$ cat src/rtl/rom_responder.sv
// rom_responder: bus-side ROM responder for a 4-bit CPU with a multiplexed
// instruction/data bus. It follows the 8-phase machine cycle
// (A1 A2 A3 M1 M2 X1 X2 X3) and latches the 12-bit address. When the A3
// nibble matches CHIP_ID it returns the addressed opcode as two nibbles in
// M1 and M2. It also snoops SRC, WRR and RDR to serve a 4-bit I/O port.
//
// Ports:
//   clock, reset_n          rising-edge clock, synchronous active-low reset
//   sync                    marks the A1 clock of every machine cycle
//   cm_rom                  CPU ROM command line (M2/X2 of I/O ops and SRC)
//   data_in                 bus nibble driven by the CPU
//   data_out, data_oe       nibble driven back onto the bus, and its enable
//   io_in, io_out           I/O port input pins and registered output latch
//   prog_we/addr/data       ROM load port (256 x 8)
module rom_responder #(
    parameter logic [3:0] CHIP_ID = 4'h0
) (
    input  logic       clock,
    input  logic       reset_n,
    input  logic       sync,
    input  logic       cm_rom,
    input  logic [3:0] data_in,
    output logic [3:0] data_out,
    output logic       data_oe,
    input  logic [3:0] io_in,
    output logic [3:0] io_out,
    input  logic       prog_we,
    input  logic [7:0] prog_addr,
    input  logic [7:0] prog_data
);

    typedef enum logic [2:0] {
        PhA1 = 3'd0,
        PhA2 = 3'd1,
        PhA3 = 3'd2,
        PhM1 = 3'd3,
        PhM2 = 3'd4,
        PhX1 = 3'd5,
        PhX2 = 3'd6,
        PhX3 = 3'd7
    } phase_e;

    localparam logic [3:0] OpWrr = 4'h2;
    localparam logic [3:0] OpRdr = 4'hA;

    phase_e     phase_q, phase_d, cur_phase;
    logic       valid_q, valid_d, cur_valid;
    logic       abort;
    logic [2:0] phase_inc;

    logic [7:0] rom_mem [256];
    logic [3:0] addr_lo_q, addr_mid_q;
    logic [7:0] opcode_q;
    logic       sel_q;
    logic       src_pend_q;
    logic       io_op_vld_q;
    logic [3:0] io_op_q;
    logic       io_sel_q;
    logic [3:0] io_out_q;

    // ROM storage is never reset so its contents survive a bus reset.
    always_ff @(posedge clock) begin
        if (prog_we) begin
            rom_mem[prog_addr] <= prog_data;
        end
    end

    // sync overrides the tracked phase: the current clock is A1 regardless.
    always_comb begin
        cur_valid = sync | valid_q;
        cur_phase = sync ? PhA1 : phase_q;
        abort     = sync & valid_q & (phase_q != PhA1);
    end

    // Phase state register.
    always_ff @(posedge clock) begin
        if (!reset_n) begin
            valid_q <= 1'b0;
            phase_q <= PhA1;
        end else begin
            valid_q <= valid_d;
            phase_q <= phase_d;
        end
    end

    // Next phase; X3 + 1 wraps to A1 so free-running cycles need no sync.
    always_comb begin
        phase_inc = cur_phase + 3'd1;
        valid_d   = cur_valid;
        phase_d   = phase_e'(phase_inc);
    end

    // Address capture and opcode fetch. The fetch reads the array with a
    // non-blocking assignment, so a write on the same edge is not seen.
    always_ff @(posedge clock) begin
        if (cur_valid) begin
            if (cur_phase == PhA1) addr_lo_q  <= data_in;
            if (cur_phase == PhA2) addr_mid_q <= data_in;
            if (cur_phase == PhA3) opcode_q   <= rom_mem[{addr_mid_q, addr_lo_q}];
        end
    end

    // Chip select, pending I/O decode and I/O port state.
    always_ff @(posedge clock) begin
        if (!reset_n) begin
            sel_q       <= 1'b0;
            src_pend_q  <= 1'b0;
            io_op_vld_q <= 1'b0;
            io_op_q     <= 4'h0;
            io_sel_q    <= 1'b0;
            io_out_q    <= 4'h0;
        end else if (cur_valid) begin
            // An aborted cycle must not complete its pending I/O action.
            if (abort) begin
                src_pend_q  <= 1'b0;
                io_op_vld_q <= 1'b0;
            end
            case (cur_phase)
                PhA3: sel_q <= (data_in == CHIP_ID);
                PhM2: begin
                    // SRC may address another chip's port, so no sel here.
                    src_pend_q  <= cm_rom && (opcode_q[7:4] == 4'h2) && opcode_q[0];
                    io_op_vld_q <= sel_q && cm_rom && (opcode_q[7:4] == 4'hE);
                    io_op_q     <= opcode_q[3:0];
                end
                PhX2: begin
                    if (src_pend_q && cm_rom) begin
                        io_sel_q <= (data_in == CHIP_ID);
                    end
                    if (io_op_vld_q && (io_op_q == OpWrr) && io_sel_q) begin
                        io_out_q <= data_in;
                    end
                end
                default: ;
            endcase
        end
    end

    // Bus drive: M1/M2 opcode nibbles when selected, X2 port read for RDR.
    always_comb begin
        data_oe  = 1'b0;
        data_out = 4'h0;
        if (cur_valid) begin
            case (cur_phase)
                PhM1: begin
                    if (sel_q) begin
                        data_oe  = 1'b1;
                        data_out = opcode_q[7:4];
                    end
                end
                PhM2: begin
                    if (sel_q) begin
                        data_oe  = 1'b1;
                        data_out = opcode_q[3:0];
                    end
                end
                PhX2: begin
                    if (io_op_vld_q && (io_op_q == OpRdr) && io_sel_q) begin
                        data_oe  = 1'b1;
                        data_out = io_in;
                    end
                end
                default: ;
            endcase
        end
    end

    assign io_out = io_out_q;

endmodule
$ cat config.mk
export PLATFORM = ihp-sg13g2
export DESIGN_NAME = rom_responder
export DESIGN_NICKNAME = d
export VERILOG_FILES = /design/src/rtl/rom_responder.sv
export SDC_FILE = /design/constraint.sdc
export NUM_CORES = 2
export LEC_CHECK = 0
export BUFFER_PORTS_ARGS = -buffer_cell sg13g2_buf_2
export CAP_MARGIN = 20
export CORE_UTILIZATION = 45
export DETAILED_ROUTE_END_ITERATION = 8
export PLACE_DENSITY = 0.72
export SYNTH_ARGS = -nofsm -noshare
export SYNTH_HDL_FRONTEND = slang
export SYNTH_SLANG_ARGS = --single-unit
$ cat constraint.sdc
create_clock -name clock -period 2.7 [get_ports clock]
set_clock_uncertainty 0.1 [all_clocks]
set_input_delay 0.54 -clock clock [delete_from_list [all_inputs] [get_ports clock]]
set_output_delay 0.54 -clock clock [all_outputs]
set_load 0.05 [all_outputs]
# [Yosys cells after proc, flatten, opt, wreduce, memory -nomap -nowiden]
# Memory sizes are Yosys's and may differ from the RTL's. A register that Yosys moved wholly into a read port is not among the register bits.
# Cells that the tools add are included.
# W data, S select, Z words.
[classes] add_sub_neg=1 n_eq_ne=9 mux=15 bitwise_logic=3 n_reduce_logical=21
[ops] op="$mux W4" n=4
[ops] op="$pmux W4 S3" n=1
[ops] op="$reduce_and A2 Y1" n=5
[ops] op="$logic_and A1 B1 Y1" n=9
[ops] op="$eq A4 B2 Y1 const B" n=2
[ops] op="$eq A4 B4 Y1 const B" n=2
[ops] op="$mux W1" n=8
[ops] op="$eq A3 B2 Y1 const B" n=2
[ops] op="$eq A3 B3 Y1 const B" n=2
[ops] op="$reduce_and A3 Y1" n=2
[ops] op="$logic_not A4 Y1" n=1
[ops] op="$add A3 B1 Y3 const B" n=1
[ops] op="$eq A3 B1 Y1 const B" n=1
[ops] op="$logic_not A3 Y1" n=1
[ops] op="$mux W3" n=1
[ops] op="$reduce_bool A3 Y1" n=1
[ops] op="$and A1 B1 Y1" n=2
[ops] op="$pmux W1 S2" n=1
[ops] op="$reduce_bool A2 Y1" n=1
[ops] op="$reduce_or A2 Y1" n=1
[ops] op="$or A1 B1 Y1" n=1
[word_totals] register_bits=24 mem_bits_rw=2048 inputBits=29 output_inout_bits=9 elab_cells=60 mem_count=1
[memory_table] name="rom_mem" words=256 word_bits=8 rd=1 rd_ports_with_merged_regs=1 write_ports=1 line="51" source="logic [7:0] rom_mem [256];"

# [Logic depth before layout (Yosys ltp)]
[logic_depth] ltp_word=6 depth_mapped=13 mapped_depth_nobuf=8

# [Worst setup path before layout]
# No wires, ideal clock.
[synth_timing] kind="in2out" startpoint="input port sync" endpoint="output port data_out[2]" arrival_ns=1.597 setup_slack_ns=0.463 stages=8 path_buffers=3 path_cell_list="buf_4 nand2b_1 buf_2 nor4_1 and2_1 buf_1 a221oi_1 nor2_1"
[synth_between] elab_chain_cells=4 elab_cells_between_ends=7 classes_between="3 x eq/ne; 3 x mux; 1 x bitwise"
[synth_rtl] element="start, declared" line="20" source="input logic sync,"
[synth_rtl] element="$mux W3" line="71" source="cur_phase = sync ? PhA1 : phase_q;"
[synth_rtl] element="$eq A3 B3 Y1 or $eq A3 B2 Y1 (tied branches)" line="144" source="case (cur_phase)"
[synth_rtl] element="$pmux W4 S3" line="144"
[synth_rtl] element="$mux W4 (*)" line="143" source="if (cur_valid) begin"
[synth_rtl] element="end, declared" line="23" source="output logic [3:0] data_out,"
# Mark *: on every way between the ends. The rest lies on a longest branch, timed or not.

==> results.sh <==
export IMPL_root_buffer="buf_16"
export IMPL_period_share_pct=96.7
export IMPL_rsz0062_at_grt="no"
export IMPL_nets=9684
export IMPL_r2r_cells=11
export IMPL_clockBufferDepth=4
export IMPL_metal2_length_um=199000
export IMPL_synth_top_area_share_pct=56.1
export IMPL_worstPathRequired_ns=2.93
export IMPL_io_pin_count=38
export IMPL_grt_max_degree=17
export IMPL_ys_flop_type="dfrbpq_1"
export IMPL_diodes=0
export IMPL_synth_most_common_cell="mux2_1"
export IMPL_fin_tns_setup_ns=0
export IMPL_drv_fanout=1
export IMPL_fmax_mhz=383
export IMPL_run_status="finished with violations"
export IMPL_synthTopCellsByCount="2167 x mux2_1, 2080 x dfrbpq_1, 468 x mux4_1"
export IMPL_ys_ff_latch=2080
export IMPL_area_growth_syn_to_layout_pct=17.3
export IMPL_cp_start_kind="register"
export IMPL_clkLatencyLatePin_ns=0.48
export IMPL_worstSetupPathType="reg2reg"
export IMPL_place_area_mm2=0.197
export IMPL_finish_utilization_pct=53.2
export IMPL_grt_antenna_before_repair=4
export IMPL_gp_congestion=0.542
export IMPL_leakage_nw=13200
export IMPL_powerDensity_mw_per_mm2=377
export IMPL_yosys_warnings=1
export IMPL_initial_core_util_pct=45.3
export IMPL_dp_hpwl_um=304000
export IMPL_finalSetupViolCount=0
export IMPL_hp_class="in2reg"
export IMPL_syn_area_per_cell_um2=26.6
export IMPL_ant_nets=0
export IMPL_die_h_um=670
export IMPL_num_rows=167
export IMPL_path_cells="buf_2 -> buf_2 -> buf_1 -> mux4_1 -> a21oi_1 -> o21ai_1 -> a221oi_1 -> buf_1 -> nor4_1 -> nor4_1 -> nor4_2"
export IMPL_max_slew_worst_pin_slew_ns=0.647
export IMPL_dpl_cell_count=9309
export IMPL_slew_headroom_pct=74.2
export IMPL_final_area_mm2=0.213
export IMPL_vdd_drop_max_v=0.0118
export IMPL_syn_area_mm2=0.182
export IMPL_yosys_area_top_type="dfrbpq_1"
export IMPL_gr_total_overflow=0
export IMPL_wl_per_cell_um=41.4
export IMPL_track_usage_pct=11.1
export IMPL_vias=62100
export IMPL_power_w=0.0803
export IMPL_port_buffer_count=37
export IMPL_regArea_mm2=0.102
export IMPL_fillerInstances=20100
export IMPL_fp_dieW_um=670
export IMPL_cts_buffers=341
export IMPL_final_cells=9665
export IMPL_syn_inst=6823
export IMPL_critPathMaxStageDelay_ns=0.53
export IMPL_wl_metal4_um=17100
export IMPL_cts_tree="done"
export IMPL_grt_pass1_wl_um=568000
export IMPL_clk_pin_slew_worst_paths_ns=0.03
export IMPL_ys_top_cells_by_area="dfrbpq_1 56%, mux2_1 22%, mux4_1 9.8%, buf_4 1.5%, buf_8 1.5%"
export IMPL_ys_types=37
export IMPL_route_metal3_wl_um=182000
export IMPL_drcViolationCount=0
export IMPL_end_kind="register"
export IMPL_grt_pass1_vias=65500
export IMPL_cp_arrival_ns=2.84
export IMPL_hold_viol_final=0
export IMPL_fp_dieArea_mm2=0.449
export IMPL_nWellTaps=0
export IMPL_drive_gt1_share_pct=8.44
export IMPL_dr_pass1_iters=5
export IMPL_period_minus_slack_ns=2.61
export IMPL_violations="max-fanout violations"
export IMPL_htreeDepth=6
export IMPL_routed_via_density=6.43
export IMPL_wl_um=400000
export IMPL_synth_seq_area_share_pct=56.1
export IMPL_crit_fanout=7
export IMPL_multi_input_area_mm2=0.0685
export IMPL_coreArea_mm2=0.401
export IMPL_maxCapViolations=0
export IMPL_slew_viol_final=0
export IMPL_hold_depth=2
export IMPL_drt_first_iter_violations=3988
export IMPL_cts_sinks=2080
export IMPL_slowest_stage="a221oi_1"
worst max-delay path: cells and delay by family, from the launching register on:
kind / cells / cell delay, ns
mux: 1 / 0.28
buf+inv: 4 / 0.77
flops: 1 / 0.28
simple gates: 3 / 0.33
compound gates: 3 / 0.72
final timing paths:
check                                                 to                      from  slack (ns)
worst min-delay path              io_out[0]$_SDFFE_PN0P_                   reset_n        0.19
worst max-delay path               opcode_q[6]$_DFFE_PP_    addr_lo_q[1]$_DFFE_PP_        0.09
worst min register to register  rom_mem[28][3]$_DFFE_PP_  rom_mem[28][3]$_DFFE_PP_        0.21
worst max register to register     opcode_q[6]$_DFFE_PP_    addr_lo_q[1]$_DFFE_PP_        0.09
cell families (layout without fill, tap and decap cells):
logic type	after synthesis	in the layout	synth area share, %
muxes	2635	2635	31.5
DFF	2080	2080	56.1
and+or+nand+nor	902	902	4.20
buffers and inverters	850	1613	6.15
AOI/OAI and AO/OA	353	353	2.04
xor gates and xnor gates	2	2	0.0160
other	1	2080	0.00400
where the power goes:
| part | total (W) | internal (W) | switching [W] |
|---|---|---|---|
| sequential | 0.0444 | 0.0438 | 0.000633 |
| clock | 0.0287 | 0.0190 | 0.00969 |
| combinational | 0.00713 | 0.00345 | 0.00368 |
| total | 0.0803 | 0.0663 | 0.0140 |
final cells by class:
cell class | count | share of cell area (%)
inverter | 18 | 0.0469
timing repair buffer | 1242 | 5.31
clock buffer | 353 | 7.52
tie | 2080 | 7.09
sequential | 2080 | 47.9
multi-input combinational | 3892 | 32.2
layer usage:
metal | up-vias | GRT usage (%) | part of all wire [%]
Metal5 | - | 0.199 | 0.68
Metal1 | 30500 | - | -
Metal3 | 1877 | 18.5 | 45
Metal2 | 29600 | 25.8 | 50
Metal4 | 133 | 0.549 | 4.3
placed cells by master, fill, tap and decap left out, types with 2 or more instances in the layout:
master    instances
a21o_1           10
a22oi_1          65
buf_1           791
nand2b_1        172
and2_1           47
buf_8            68
nor4_2            4
nand2_1         176
nand4_1          44
dfrbpq_1       2080
nor2b_1          40
a221oi_1         65
nor3_1           21
nor2_2            4
nor3_2            2
a21oi_1          52
or2_1            11
buf_2           305
mux2_1         2167
buf_4            75
nor4_1           12
nor2_1          269
and4_1            4
or3_1             3
o21ai_1         161
mux4_1          468
nand3b_1          5
tiehi          2080
nand3_1          79
and3_1            6
inv_1            17
buf_16          355
through the flow:
stage	setup WS [ns]	hold WS, ns
floorplan	0.463	0.197
global placement	0.132	0.206
detailed placement	0.137	0.207
CTS	0.0903	0.00937
global route	0.00210	0.0190
finish	0.0896	0.194
sequential cells by signal, indices dropped and copies added (netlist names):
signal	cells
sel_q	1
rom_mem	2048
valid_q	1
io_out	4
io_op_q	4
addr_mid_q	4
opcode_q	8
phase_q	3
src_pend_q	1
io_sel_q	1
addr_lo_q	4
io_op_vld_q	1
repair_timing:
action	in CTS	in global routing
hold buffers	0	1
setup buffers	0	2
hold endpoints to repair	0	1
endpoints found under the setup margin	0	2
gates resized for setup	0	2
Power figures use the tool's default switching activity.
